`src/rtl/seg_scan_pkg.sv`:
```
// Shared types and constants for the seg_scan_mux display scanner.
package seg_scan_pkg;

    typedef enum logic {
        DEAD = 1'b0,
        ON   = 1'b1
    } state_e;

    // Wide enough for the largest supported board (8 digits); slice to NUM_DIGITS.
    localparam logic [7:0] ANODE_ALL_OFF = 8'hFF;

    function automatic int idx_w(input int n);
        return (n > 1) ? $clog2(n) : 1;
    endfunction

endpackage

```
`src/rtl/seg_scan_timer.sv`:
```
// Slot cycle counter: runs 0..REFRESH_DIV-1 and flags the last dead cycle and last slot cycle.
module seg_scan_timer #(
    parameter int REFRESH_DIV = 100000,
    parameter int DEAD_CYCLES = 16
) (
    input  logic clk,
    input  logic reset,
    output logic o_dead_end,
    output logic o_slot_end
);

    localparam int CW = (REFRESH_DIV > 1) ? $clog2(REFRESH_DIV) : 1;
    localparam logic [CW-1:0] DEAD_LAST = CW'(DEAD_CYCLES - 1);
    localparam logic [CW-1:0] SLOT_LAST = CW'(REFRESH_DIV - 1);

    logic [CW-1:0] r_cnt;

    always_ff @(posedge clk or posedge reset) begin
        if (reset)                r_cnt <= '0;
        else if (r_cnt == SLOT_LAST) r_cnt <= '0;
        else                      r_cnt <= r_cnt + 1'b1;
    end

    assign o_dead_end = (r_cnt == DEAD_LAST);
    assign o_slot_end = (r_cnt == SLOT_LAST);

endmodule

```
`src/rtl/seg_scan_mux.sv`:
```
// Multi-digit hex scanner feeding a single 7-seg decoder, with dead-time between digits.
// Optional leading-zero suppression is built when SEG_SCAN_LZ_BLANK_EN is defined.
module seg_scan_mux
    import seg_scan_pkg::*;
#(
    parameter int NUM_DIGITS  = 4,
    parameter int REFRESH_DIV = 100000,
    parameter int DEAD_CYCLES = 16
) (
    input  logic                             clk,
    input  logic                             reset,
    input  logic [4*NUM_DIGITS-1:0]          value_in,
    input  logic                             load,
    input  logic [NUM_DIGITS-1:0]            blank_mask,
    output logic [3:0]                       digit_out,
    output logic                             blank_out,
    output logic [NUM_DIGITS-1:0]            anode_out,
    output logic [idx_w(NUM_DIGITS)-1:0]     digit_idx,
    output logic                             frame_start
);

    localparam int IW = idx_w(NUM_DIGITS);
    localparam logic [IW-1:0]         LAST_IDX = IW'(NUM_DIGITS - 1);
    localparam logic [NUM_DIGITS-1:0] AOFF     = ANODE_ALL_OFF[NUM_DIGITS-1:0];

    state_e                    r_state, w_state_nxt;
    logic [IW-1:0]             r_idx;
    logic [4*NUM_DIGITS-1:0]   r_active, r_pending, w_active_nxt;
    logic                      r_pend_vld;
    logic                      w_dead_end, w_slot_end, w_frame_end, w_lit;
    logic [NUM_DIGITS-1:0]     w_lz;

    seg_scan_timer #(
        .REFRESH_DIV (REFRESH_DIV),
        .DEAD_CYCLES (DEAD_CYCLES)
    ) u_timer (
        .clk        (clk),
        .reset      (reset),
        .o_dead_end (w_dead_end),
        .o_slot_end (w_slot_end)
    );

    always_ff @(posedge clk or posedge reset) begin
        if (reset) r_state <= DEAD;
        else       r_state <= w_state_nxt;
    end

    always_comb begin
        w_state_nxt = r_state;
        case (r_state)
            DEAD:    if (w_dead_end) w_state_nxt = ON;
            ON:      if (w_slot_end) w_state_nxt = DEAD;
            default: w_state_nxt = DEAD;
        endcase
    end

    assign w_frame_end = w_slot_end && (r_idx == LAST_IDX);

    always_ff @(posedge clk or posedge reset) begin
        if (reset)           r_idx <= '0;
        else if (w_slot_end) r_idx <= (r_idx == LAST_IDX) ? '0 : r_idx + 1'b1;
    end

    // A load landing on the boundary cycle bypasses pending so it is not lost.
    always_comb begin
        w_active_nxt = r_active;
        if (load)            w_active_nxt = value_in;
        else if (r_pend_vld) w_active_nxt = r_pending;
    end

    always_ff @(posedge clk or posedge reset) begin
        if (reset) begin
            r_active   <= '0;
            r_pending  <= '0;
            r_pend_vld <= 1'b0;
        end else if (w_frame_end) begin
            r_active   <= w_active_nxt;
            r_pend_vld <= 1'b0;
        end else if (load) begin
            r_pending  <= value_in;
            r_pend_vld <= 1'b1;
        end
    end

`ifdef SEG_SCAN_LZ_BLANK_EN
    function automatic logic [NUM_DIGITS-1:0] lz_mask(input logic [4*NUM_DIGITS-1:0] v);
        logic [NUM_DIGITS-1:0] m;
        logic                  seen;
        m    = '0;
        seen = 1'b0;
        for (int i = NUM_DIGITS - 1; i >= 1; i--) begin
            if (v[4*i +: 4] != 4'h0) seen = 1'b1;
            m[i] = !seen;
        end
        return m;
    endfunction

    logic [NUM_DIGITS-1:0] r_lz;

    // Mask tracks the value going live so it stays aligned with active for the frame.
    always_ff @(posedge clk or posedge reset) begin
        if (reset)            r_lz <= lz_mask('0);
        else if (w_frame_end) r_lz <= lz_mask(w_active_nxt);
    end

    assign w_lz = r_lz;
`else
    assign w_lz = '0;
`endif

    assign w_lit = (r_state == ON) && !blank_mask[r_idx] && !w_lz[r_idx];

    always_ff @(posedge clk or posedge reset) begin
        if (reset) begin
            digit_out   <= 4'h0;
            blank_out   <= 1'b1;
            anode_out   <= AOFF;
            frame_start <= 1'b0;
        end else begin
            digit_out   <= r_active[4*r_idx +: 4];
            blank_out   <= !w_lit;
            anode_out   <= w_lit ? ~(NUM_DIGITS'(1) << r_idx) : AOFF;
            frame_start <= w_frame_end;
        end
    end

    assign digit_idx = r_idx;

endmodule

```
`config.mk`:
```
export PLATFORM = asap7
export DESIGN_NAME = seg_scan_mux
export DESIGN_NICKNAME = d
export VERILOG_FILES = /design/src/rtl/seg_scan_pkg.sv /design/src/rtl/seg_scan_timer.sv /design/src/rtl/seg_scan_mux.sv
export SDC_FILE = /design/constraint.sdc
export NUM_CORES = 1
export LEC_CHECK = 0
export BUFFER_PORTS_ARGS = -buffer_cell BUFx2_ASAP7_75t_R
export CORE_MARGIN = 3
export CORE_UTILIZATION = 35
export CORNER = TC
export CTS_BUF_LIST = BUFx2_ASAP7_75t_R
export DETAILED_ROUTE_END_ITERATION = 7
export GPL_TIMING_DRIVEN = 0
export PLACE_DENSITY = 0.63
export SYNTH_ARGS = -nofsm -noshare
export SYNTH_HDL_FRONTEND = slang
export SYNTH_SLANG_ARGS = --single-unit
```
`constraint.sdc`:
```
# times in ps, capacitances in fF
create_clock -name clk -period 520 [get_ports clk]
set_input_delay 78 -clock clk [delete_from_list [all_inputs] [get_ports clk]]
set_output_delay 78 -clock clk [all_outputs]
set_load 1 [all_outputs]
```
## Word level (Yosys, flattened, before mapping)

Cells that the tools add are included.
Widths: inputs -> output; s select.

| storage, ports and cells | value |
|---|---|
| register bits | 63 |
| bits of input ports | 23 |
| output and inout port bits | 12 |

| operators by class | value |
|---|---|
| add/sub/neg operators | 2 |
| order comparisons | 1 |
| equality and inequality tests | 3 |
| shift-type cells | 2 |
| muxes and demuxes | 14 |
| bitwise logic cells | 3 |
| reduce and logical (&&, ||, !) cells | 10 |

Operator list:

| kind | count |
|---|---|
| $mux 16 | 2 |
| $add 17x1->17 const B | 1 |
| $eq 17x17->1 const B | 1 |
| $eq 17x4->1 const B | 1 |
| $mux 17 | 1 |
| $shiftx 16x5->4 | 1 |
| $mux 1 | 6 |
| $bmux 1 s2 | 2 |
| $mux 4 | 1 |
| $not 4->4 | 1 |
| $reduce_and 2->1 | 2 |
| $reduce_bool 2->1 | 2 |
| $shl 1x2->4 const A | 1 |
| $logic_and 1x1->1 | 3 |
| $logic_not 1->1 | 3 |
| $lt 2x3->1 const B | 1 |
| $add 2x1->2 const B | 1 |
| $eq 2x2->1 const B | 1 |
| $mux 2 | 1 |
| $not 1->1 | 2 |
| $pmux 1 s2 | 1 |

## Longest topological paths before layout

Gate-level depths: netlist of the first run.

| depth | value |
|---|---|
| word-level depth | 6 |
| gate-level depth with buffers | 7 |

## Modules after synthesis

A second synthesis of the first run with hierarchy kept.

| unflattened totals | value |
|---|---|
| cells, all modules | 284 |
| area, all modules | 44.731 um^2 |

By module, submodules not included:

| module | times used | cells an instance | area an instance (um^2) | sequential area each (um^2) |
|---|---|---|---|---|
| seg_scan_mux | 1 | 215 | 32.761 | 17.438 |
| seg_scan_timer | 1 | 69 | 11.970 | 6.444 |

## Least setup slack after synthesis of the first run

Ideal clock, no wire load.

| timing path | value |
|---|---|
| kind | reg-to-reg |
| start | register u_timer.r_cnt[0] |
| end | register r_pending[12] |
| library setup time | 24.0 ps |
| data arrival time | 276.4 ps |
| setup slack | 219.7 ps |
| cell stages (with the launch flop) | 8 |
| path buffers | 3 |
| cells stage by stage | DFFASRHQNx1 > OR4x1 > BUFx6f > OR5x1 > BUFx6f > BUFx3 > OA211x2 > AOI21x1 |

| between the ends | value |
|---|---|
| cells in the longest elaborated chain, start to end | 4 |

Ends and longest elaborated chain:

| element | RTL line | RTL |
|---|---|---|
| start, declared | seg_scan_timer.sv:16 | `logic [CW-1:0] r_cnt;` |
| start signal, assigned | seg_scan_timer.sv:21 | `else r_cnt <= r_cnt + 1'b1;` |
| $eq 17x17->1 | seg_scan_timer.sv:25 | `assign o_slot_end = (r_cnt == SLOT_LAST);` |
| $logic_and 1x1->1 | seg_scan_mux.sv:57 | `assign w_frame_end = w_slot_end && (r_idx == LAST_IDX);` |
| $not 1->1 (no line) | n/a |  |
| $reduce_and 2->1 (no line) | n/a |  |
| end signal, assigned | seg_scan_mux.sv:80 | `r_pending <= value_in;` |
| end, declared | seg_scan_mux.sv:28 | `logic [4*NUM_DIGITS-1:0] r_active, r_pending, w_active_nxt;` |

Every way passes these cells.
A chain may end at the register's enable or synchronous reset.

## Worst setup path after layout of the first run

| timing path | value |
|---|---|
| start | register u_timer.r_cnt[0] |
| end | register r_pending[7] |

The elaborated chain is that of the path after synthesis.

==> qor.yml, run 1 <==
setup_path:
  end_kind: "register"
  worstSetupPathType: "register to register"
  arrival_ps: 370
  worst_r2r_endpoint: "r_pending[7]"
  crit_path_max_fanout: 10
  crit_slowest_cell: "DFFASRHQNx1"
  timing.rr.start: "u_timer.r_cnt[0]"
  crit_chain: "OR4x1, BUFx6f, OR5x1, BUFx6f, BUFx3, OA211x2, AOI21x1"
  crit_required_ps: 567
  worstRegToRegCells: 7
  cpPeakStageDelay_ps: 82
  critPathMostFrequentCell: "BUFx6f"
  startpoint_type: "register"
  r2r_slack_ps: 197
logic_synthesis:
  synth_area_leaders: "DFFASRHQNx1 50%, AO21x1 6.2%, OA211x2 5.1%"
  ys_types: 30
  ys_ff_latch: 63
  synthCells: 318
  synth_area_um2: 48.0
  synth_top_area_share_pct: 49.8
  ys_warn_count: 1
  synth_area_per_cell_um2: 0.151
  yosysTopAreaCell: "DFFASRHQNx1"
  yosysSeqAreaShare_pct: 49.8
clock_tree:
  root_buffer: "BUFx2"
  cts.repair.resized: 0
  cts.clk_slew.worst_paths_ps: 35
  cts_tree: "done"
  clock_path_buffers: 2
  numCtsBuffers: 9
  clock_sinks: 63
  h-tree-depth: 3
  holdBufCountCts: 0
  clock_latency_ps: 66
  cts_setup_buffers: 0
placed_design:
  dpl.hpwl_um: 721
  gp_congestion: 0.534
  dp.cells: 499
  port_buffers: 33
final_layout:
  area_growth_pct: 19.5
  finalNetCount: 449
  mostFrequentLayoutCells: "63 x DFFASRHQNx1, 63 x TIEHIx1, 57 x BUFx2"
  drive_gt1_share_pct: 31.1
  antenna_cells: 0
  fin_cells: 515
global_routing:
  grt_max_degree: 30
  grt_pass1_wl_um: 1510
  grt_usage_pct: 3.69
  grt_pass1_vias: 2900
  grt_overflow: 0
route:
  drc: 0
  wl_m3_um: 392
  m2Wirelength_um: 414
  routed_wl_um: 935
  vias: 3250
  wl_m4_um: 94
  ant_nets: 0
  post_drt_wl_per_cell_um: 1.82
  drt-vias-per-instance: 6.31
  first_pass_iters: 4
  drt_iter0_drc: 70
sta:
  hold_viol_final: 0
  tightestPinTransition_ps: 88.7
  relSlewSlack_pct: 72.3
  setup_viol: 0
  fmax_mhz: 3100
  period_share_pct: 62.1
  finalClockSkew_ps: 7.57
  slew_viol_final: 0
  finalCriticalPeriod_ps: 323
  tns_ps: 0
  rsz0062_at_grt: "false"
power_and_ir_drop:
  p_leak_nw: 42.6
  power.density_nw_per_um2: 3760
  peakVddDrop_uv: 926
  finalPower_w: 0.000215
floorplanning:
  dieHeight_um: 17.7
  start_util_pct: 36.3
  coreArea_um2: 132
  die_x_um: 17.7
  dieArea_um2: 313
  pin_count: 35
  placementRows: 42
flow_run:
  maxCapViolations: 0
min_path:
  hold_class: "primary input to asynchronous set/reset pin"
status:
  status: "completed"
[cell usage after synthesis, drive strengths merged]
master     count
AO221          1
OR3           11
XNOR2          4
AOI21         16
XOR2           6
AND4           7
AND5           1
OR4            8
OAI21         20
NOR3           2
BUF           22
INV           39
NAND2         19
AND2          15
OA21           2
TIEHI          1
OR5            2
AO21          34
OR2            9
OA211         21
AND3           7
DFFASRHQN     63
AO31           1
AOI22          1
NOR2           5
AOI211         1
[per-layer routing]
layer,vias up,share of wire [%],track usage (%)
M1,1230,-,-
M7,-,0,0
M6,0,0,0
M2,1820,44,9.01
M3,179,42,6.00
M4,21,10,1.61
M5,0,3.6,1.59
[cells by family (layout without fill, tap and decap cells)]
kind of cell,count (synthesis),after routing,synth area share [%]
AOI/OAI and AO/OA,97,97,22.0
xor gates and xnor gates,10,10,3.34
buffers and inverters,61,112,7.75
DFF,63,63,49.8
other,1,63,0.0912
and+or+nand+nor,86,86,17.1
[final cells by class]
type | count | area [µm²]
Tie cell | 63 | 2.76
Clock buffer | 9 | 0.656
Tap cell | 84 | 2.45
Inverter | 39 | 1.74
Timing Repair Buffer | 35 | 3.05
Clock inverter | 7 | 0.496
Fill cell | 671 | 74.9
Multi-Input combinational cell | 193 | 20.3
Buffer | 22 | 2.00
Sequential cell | 63 | 23.9
[metrics by stage]
stage	setup WS (ps)	util (%)	instance area [µm²]	hold slack, ps
2_1_floorplan	194	-	50.7	55.0
3_3_place_gp	118	42.0	55.5	57.2
3_5_place_dp	200	42.5	56.2	57.9
4_1_cts	200	43.3	57.3	14.5
5_1_grt	190	43.3	57.3	10.2
6_report	197	43.3	57.3	15.2
[worst max-delay path: cells and delay by family, from the launching register on]
family,cells,cell delay [ps]
flops,1,82
simple gates,2,93
buf+inv,3,76
compound gates,2,50
[sequential cells by signal, summed over array words and instances, names as in the netlist]
name and cells:
frame_start 1, u_timer.r_cnt 17, blank_out 1, r_state 1
r_active 16, digit_idx 2, r_pend_vld 1, anode_out 4
digit_out 4, r_pending 16
[power by group]
group          internal, W  switching [W]  total [W]
clock            0.0000221      0.0000541  0.0000762
combinational    0.0000116      0.0000153  0.0000269
sequential        0.000110     0.00000267   0.000112
total             0.000143      0.0000721   0.000215
[worst max path at each step]
stage	startpoint	to	cells after the start
after floorplan	reset	anode_out[0]	1
after global placement	reset	anode_out[0]	2
after detailed placement	u_timer.r_cnt[0]	r_pending[11]	7
after CTS	u_timer.r_cnt[0]	r_pending[7]	7
after global routing	u_timer.r_cnt[0]	r_pending[14]	7
final	u_timer.r_cnt[0]	r_pending[7]	7
(Power assumes the default switching activity.)
==> run 2: changes to the inputs <==
==> constraint.sdc (replaced) <==
# times in ps, capacitances in fF
create_clock -name clk -period 300 [get_ports clk]
set_input_delay 45 -clock clk [delete_from_list [all_inputs] [get_ports clk]]
set_output_delay 45 -clock clk [all_outputs]
set_load 1 [all_outputs]
==> run 2 against run 1 <==
Compared with the run above:
- routed wire length grew 0.86%
- count of clock-buffer cells in the layout grew 2
- fmax grew 9.7%
- sequential share of layout area shrank 0.96 points
==> qor.yml, run 2 (same netlist as run 1, synthesis figures left out) <==
status:
  status: "completed"
setup_path:
  crit_required_ps: 343  # -224 ps
  r2r_slack_ps: 6  # -191 ps
  worstRegToRegCells: 6  # -1
  startpoint_type: "register"
  crit_path_start: "u_timer.r_cnt[2]"
  crit_end: "u_timer.r_cnt[14]"
  arrival_ps: 337  # -32 ps
  crit_path_max_fanout: 6  # -4
  timing.rr.start: "u_timer.r_cnt[2]"
  worstSetupPathType: "register to register"
  end_kind: "register"
  worst_r2r_endpoint: "u_timer.r_cnt[14]"
sta:
  finalClockSkew_ps: 6.62  # -0.952 ps
  finalCriticalPeriod_ps: 294  # -28.6 ps
  setup_viol: 0  # unchanged
  relSlewSlack_pct: 75.8  # +3.5 points
  fin_ws_ps: 5.79  # -191 ps
  worst_hold_slack_ps: 9.50  # -5.72 ps
  hold_viol_final: 0  # unchanged
  period_share_pct: 98.1  # +36 points
  fmax_mhz: 3400  # +9.7%
  slew_viol_final: 0  # unchanged
  tightestPinTransition_ps: 77.5  # -11.3 ps
final_layout:
  largest_reg_flops: 17  # unchanged
  finalNetCount: 464  # +3.3%
  antenna_cells: 0  # unchanged
  drive_gt1_share_pct: 33.6  # +2.5 points
  seqCellArea_um2: 23.9  # unchanged
  top_register: "u_timer.r_cnt"
  mostFrequentLayoutCells: "63 x DFFASRHQNx1, 63 x TIEHIx1, 60 x BUFx2"
  multi_input_area_um2: 20.4  # +0.29%
  largestRegisters: "u_timer.r_cnt: 17 flops, r_active: 16 flops, r_pending: 16 flops"
  fillers: 722  # +7.6%
  fin_util_pct: 44.4  # +1.0 points
  area_growth_pct: 22.4
flow_run:
  maxCapViolations: 0  # unchanged
power_and_ir_drop:
  finalPower_w: 0.000367  # +70%
  p_leak_nw: 45.8  # +7.3%
  peakVddDrop_uv: 2250  # +140%
  power.density_nw_per_um2: 6260  # +66%
route:
  m2Wirelength_um: 406  # -1.9%
  drc: 0  # unchanged
  wl_m3_um: 423  # +7.9%
  post_drt_wl_per_cell_um: 1.78  # -2.0%
  drt-vias-per-instance: 6.09  # -3.5%
  first_pass_iters: 4  # unchanged
  routed_wl_um: 943  # +0.86%
  drt_iter0_drc: 93  # +33%
  ant_nets: 0  # unchanged
  wl_m4_um: 67  # -29%
  vias: 3226  # -0.74%
floorplanning:
  coreArea_um2: 132  # unchanged
  placementRows: 42  # unchanged
  dieHeight_um: 17.7  # unchanged
  dieArea_um2: 313  # unchanged
  die_x_um: 17.7  # unchanged
  start_util_pct: 36.3  # unchanged
  pin_count: 35  # unchanged
clock_tree:
  h-tree-depth: 3  # unchanged
  numCtsBuffers: 9  # unchanged
  root_buffer: "BUFx2"
  clock_latency_ps: 63  # -4 ps
  clock_path_buffers: 2  # unchanged
  clock_sinks: 63  # unchanged
  cts.clk_slew.worst_paths_ps: 30  # -5 ps
  cts_tree: "done"
min_path:
  hold_class: "primary input to asynchronous set/reset pin"
placed_design:
  post-place-ws_ps: -18.2  # -218 ps
  dpl.hpwl_um: 717  # -0.54%
  port_buffers: 33  # unchanged
  gp_congestion: 0.528  # -0.99%
global_routing:
  grt_usage_pct: 3.68  # -0.010 points
  grt_pass1_wl_um: 1510  # unchanged
  grt_overflow: 0  # unchanged
  grt_pass1_vias: 3001  # +3.5%
  grt_max_degree: 32  # +6.7%
[run 2: worst min path at each step]
stage	from	endpoint	slack [ps]
floorplan	r_pending[5]	r_pending[5]	55
finish	reset	digit_out[3]	10
CTS	reset	digit_out[3]	8
detailed placement	r_active[6]	r_active[6]	58
global route	reset	digit_out[3]	4
global placement	u_timer.r_cnt[0]	u_timer.r_cnt[0]	57
[run 2: timing repair]
action                                  in CTS  in global routing
gates resized for setup                      0                  2
hold buffers                                 1                  0
endpoints found under the hold margin        8                  0
pin swaps                                    3                  3
endpoints found under the setup margin      22                 20
setup buffers                                9                  5
[run 2: final cells by class]
class	instances	area share [%]
Buffer	22	3.50
Clock buffer	11	1.37
Clock inverter	5	0.497
Inverter	39	2.96
Multi-Input combinational cell	193	34.7
Sequential cell	63	40.7
Tap cell	84	4.17
Tie cell	63	4.70
Timing Repair Buffer	50	7.40
[run 2: per-layer routing]
| layer | global-route usage (%) | vias up |
|---|---|---|
| M3 | 6.54 | 126 |
| M7 | 0 | - |
| M4 | 1.22 | 30 |
| M5 | 1.81 | 2 |
| M6 | 0 | 2 |
| M1 | - | 1260 |
| M2 | 8.48 | 1806 |
[run 2: where the power goes]
group          internal, W  total (W)  switching [W]  leakage, nW
Combinational    0.0000202  0.0000466      0.0000264         33.5
Sequential        0.000190   0.000195     0.00000458         11.3
Clock            0.0000405   0.000126      0.0000853         1.01
Total             0.000251   0.000367       0.000116         45.8
[run 2: critical path, cell delays in order, from the launching register on]
cell         delay (ps)
DFFASRHQNx1          66
OR4x1                44
BUFx6f               20
BUFx3                22
OR3x1                45
OR3x1                41
XOR2x2               36
[run 2: per-stage QoR]
stage               instances  setup TNS [ps]  instance area [µm²]
finish                    530               0                 58.7
global route              530         -0.0918                 58.7
CTS                       525               0                 58.2
detailed placement        499            -322                 56.1
global placement          497            -646                 55.5
floorplan                 380               0                 50.7
==> run 3: changes to the inputs <==
--- a/config.mk
+++ b/config.mk
@@ -13,6 +13,7 @@
 export DETAILED_ROUTE_END_ITERATION = 7
 export GPL_TIMING_DRIVEN = 0
 export PLACE_DENSITY = 0.63
+export RECOVER_POWER = 100
 export SYNTH_ARGS = -nofsm -noshare
 export SYNTH_HDL_FRONTEND = slang
 export SYNTH_SLANG_ARGS = --single-unit
==> run 3 against run 2 <==
Compared with the run above:
- register-to-register slack about the same
- total power down 0.56%
- critical path depth unchanged
- non-clock buffer count unchanged
==> qor.yml, run 3 (same netlist as run 1, synthesis figures left out) <==
floorplanning:
  start_util_pct: 36.3  # unchanged
  placementRows: 42  # unchanged
  dieHeight_um: 17.7  # unchanged
  pin_count: 35  # unchanged
  die_x_um: 17.7  # unchanged
  coreArea_um2: 132  # unchanged
  dieArea_um2: 313  # unchanged
setup_path:
  crit_required_ps: 343  # about the same
  worstRegToRegCells: 6  # unchanged
  timing.rr.start: "u_timer.r_cnt[2]"
  arrival_ps: 338  # about the same
  worstSetupPathType: "register to register"
  r2r_slack_ps: 5  # about the same
  worst_r2r_endpoint: "u_timer.r_cnt[14]"
  crit_path_max_fanout: 6  # unchanged
  startpoint_type: "register"
  end_kind: "register"
clock_tree:
  clock_sinks: 63  # unchanged
  cts.clk_slew.worst_paths_ps: 32  # +2 ps
  root_buffer: "BUFx2"
  clock_latency_ps: 63  # about the same
  numCtsBuffers: 9  # unchanged
  h-tree-depth: 3  # unchanged
  clock_path_buffers: 2  # unchanged
  cts_tree: "done"
route:
  drc: 0  # unchanged
  wl_m4_um: 67  # unchanged
  routed_wl_um: 946  # +0.32%
  drt_iter0_drc: 104  # +12%
  first_pass_iters: 4  # unchanged
  wl_m3_um: 421  # -0.47%
  drt-vias-per-instance: 6.13  # +0.68%
  vias: 3248  # +0.68%
  ant_nets: 0  # unchanged
  post_drt_wl_per_cell_um: 1.78  # +0.32%
  m2Wirelength_um: 412  # +1.5%
final_layout:
  antenna_cells: 0  # unchanged
  largestRegisters: "u_timer.r_cnt: 17 flops, r_active: 16 flops, r_pending: 16 flops"
  largest_reg_flops: 17  # unchanged
  mostFrequentLayoutCells: "63 x BUFx2, 63 x DFFASRHQNx1, 63 x TIEHIx1"
  finalNetCount: 464  # unchanged
  fin_cells: 530  # unchanged
  top_register: "u_timer.r_cnt"
  fin_util_pct: 44.0  # -0.35 points
  fillers: 725  # +0.42%
  drive_gt1_share_pct: 33.4  # -0.22 points
  area_growth_pct: 21.4
sta:
  setup_viol: 0  # unchanged
  finalCriticalPeriod_ps: 295  # +0.454 ps
  tightestPinTransition_ps: 136  # +58.5 ps
  slew_viol_final: 0  # unchanged
  finalClockSkew_ps: 6.48  # -0.135 ps
  tns_ps: 0  # unchanged
  period_share_pct: 98.2  # +0.15 points
  relSlewSlack_pct: 57.5  # -18 points
  hold_viol_final: 0  # unchanged
  fmax_mhz: 3390  # -0.15%
  fin_ws_ps: 5.34  # -0.454 ps
power_and_ir_drop:
  switching_share_pct: 31.7  # +0.075 points
  intPower_w: 0.000249  # -0.67%
  peakVddDrop_uv: 2260  # +0.37%
  switchingPower_w: 0.000116  # -0.32%
  finalPower_w: 0.000365  # -0.56%
  p_comb_share_pct: 12.2  # -0.5 points
  seqPwrFrac_pct: 53.4  # +0.3 points
  p_clk_share_pct: 34.4  # about the same
  p_leak_nw: 44.9  # -1.9%
  power.density_nw_per_um2: 6270  # +0.24%
placed_design:
  port_buffers: 33  # unchanged
  post-place-ws_ps: -18.2  # unchanged
  gp_congestion: 0.528  # unchanged
  dpl.hpwl_um: 717  # unchanged
  dp.cells: 499  # unchanged
global_routing:
  grt_pass1_vias: 3001  # unchanged
  grt_overflow: 0  # unchanged
  grt_usage_pct: 3.68  # unchanged
  grt_pass1_wl_um: 1510  # unchanged
  grt_max_degree: 32  # unchanged
min_path:
  holdPathStages: 4
  min_from: "value_in[7]"
  hold_end: "r_pending[7]"
  hold_class: "primary input to register"
flow_run:
  maxCapViolations: 0  # unchanged
status:
  status: "completed"
run 3: changes by cell type in the layout (fill, tap and decap cells not counted):
cell	delta
BUFx12f	-1
BUFx16f	-1
BUFx3	-1
BUFx2	+3
INVx2	-1
INVx1	+1
run 3: power groups by stage:
stage / clock network (W) / logic, W / registers (W)
after global routing: 0.000138 / 0.0000476 / 0.000195
after CTS: 0.000129 / 0.0000468 / 0.000195
after detailed placement: 0 / 0.0000462 / 0.000201
after floorplan: 0 / 0.0000345 / 0.000201
final: 0.000126 / 0.0000445 / 0.000195
after global placement: 0 / 0.0000432 / 0.000202
run 3: how the worst max path moves through the flow:
stage                           start                 to  slack [ps]  depth (start not counted)
floorplan            u_timer.r_cnt[0]      r_pending[12]         0.3                          7
global placement                reset       anode_out[3]         -74                          2
detailed placement   u_timer.r_cnt[0]       r_pending[9]         -18                          7
CTS                 u_timer.r_cnt[11]        r_active[1]           1                          6
global route         u_timer.r_cnt[2]  u_timer.r_cnt[14]       -0.09                          6
finish               u_timer.r_cnt[2]  u_timer.r_cnt[14]           5                          6
run 3: layer usage:
metal	track usage, %	part of all wire (%)
M7	0	0
M4	1.22	7.1
M5	1.81	4.7
M2	8.48	44
M3	6.54	45
M6	0	0
run 3: cell type report:
| type | instances | area (µm²) | area share (%) |
|---|---|---|---|
| tie cells | 63 | 2.76 | 4.73 |
| plain buffers | 22 | 2.06 | 3.53 |
| repair buffers | 50 | 3.89 | 6.69 |
| flip-flops and latches | 63 | 23.9 | 41.0 |
| clock inverters | 5 | 0.292 | 0.501 |
| clock buffers | 11 | 0.802 | 1.38 |
| inverters | 39 | 1.72 | 2.96 |
| multi-input cells | 193 | 20.4 | 35.0 |
| well taps | 84 | 2.45 | 4.21 |
run 3: through the flow:
stage / cell area [µm²] / hold WS [ps]
final: 58.2 / 16.1
after global routing: 58.2 / 9.42
after CTS: 58.2 / 7.70
after detailed placement: 56.1 / 58.0
after global placement: 55.5 / 57.2
after floorplan: 50.7 / 55.0
run 3: critical path, cell delays in order, from the launching register on:
cell	delay (ps)
DFFASRHQNx1	66
OR4x1	44
BUFx6f	20
BUFx3	22
OR3x1	46
OR3x1	42
XOR2x2	36
run 3: what timing repair did:
action / 4_1_cts / 5_1_grt
endpoints found under the hold margin: 8 / 0
gates resized for setup: 0 / 2
setup buffers: 9 / 5
endpoints found under the setup margin: 22 / 20
hold buffers: 1 / 0
pin swaps: 3 / 3
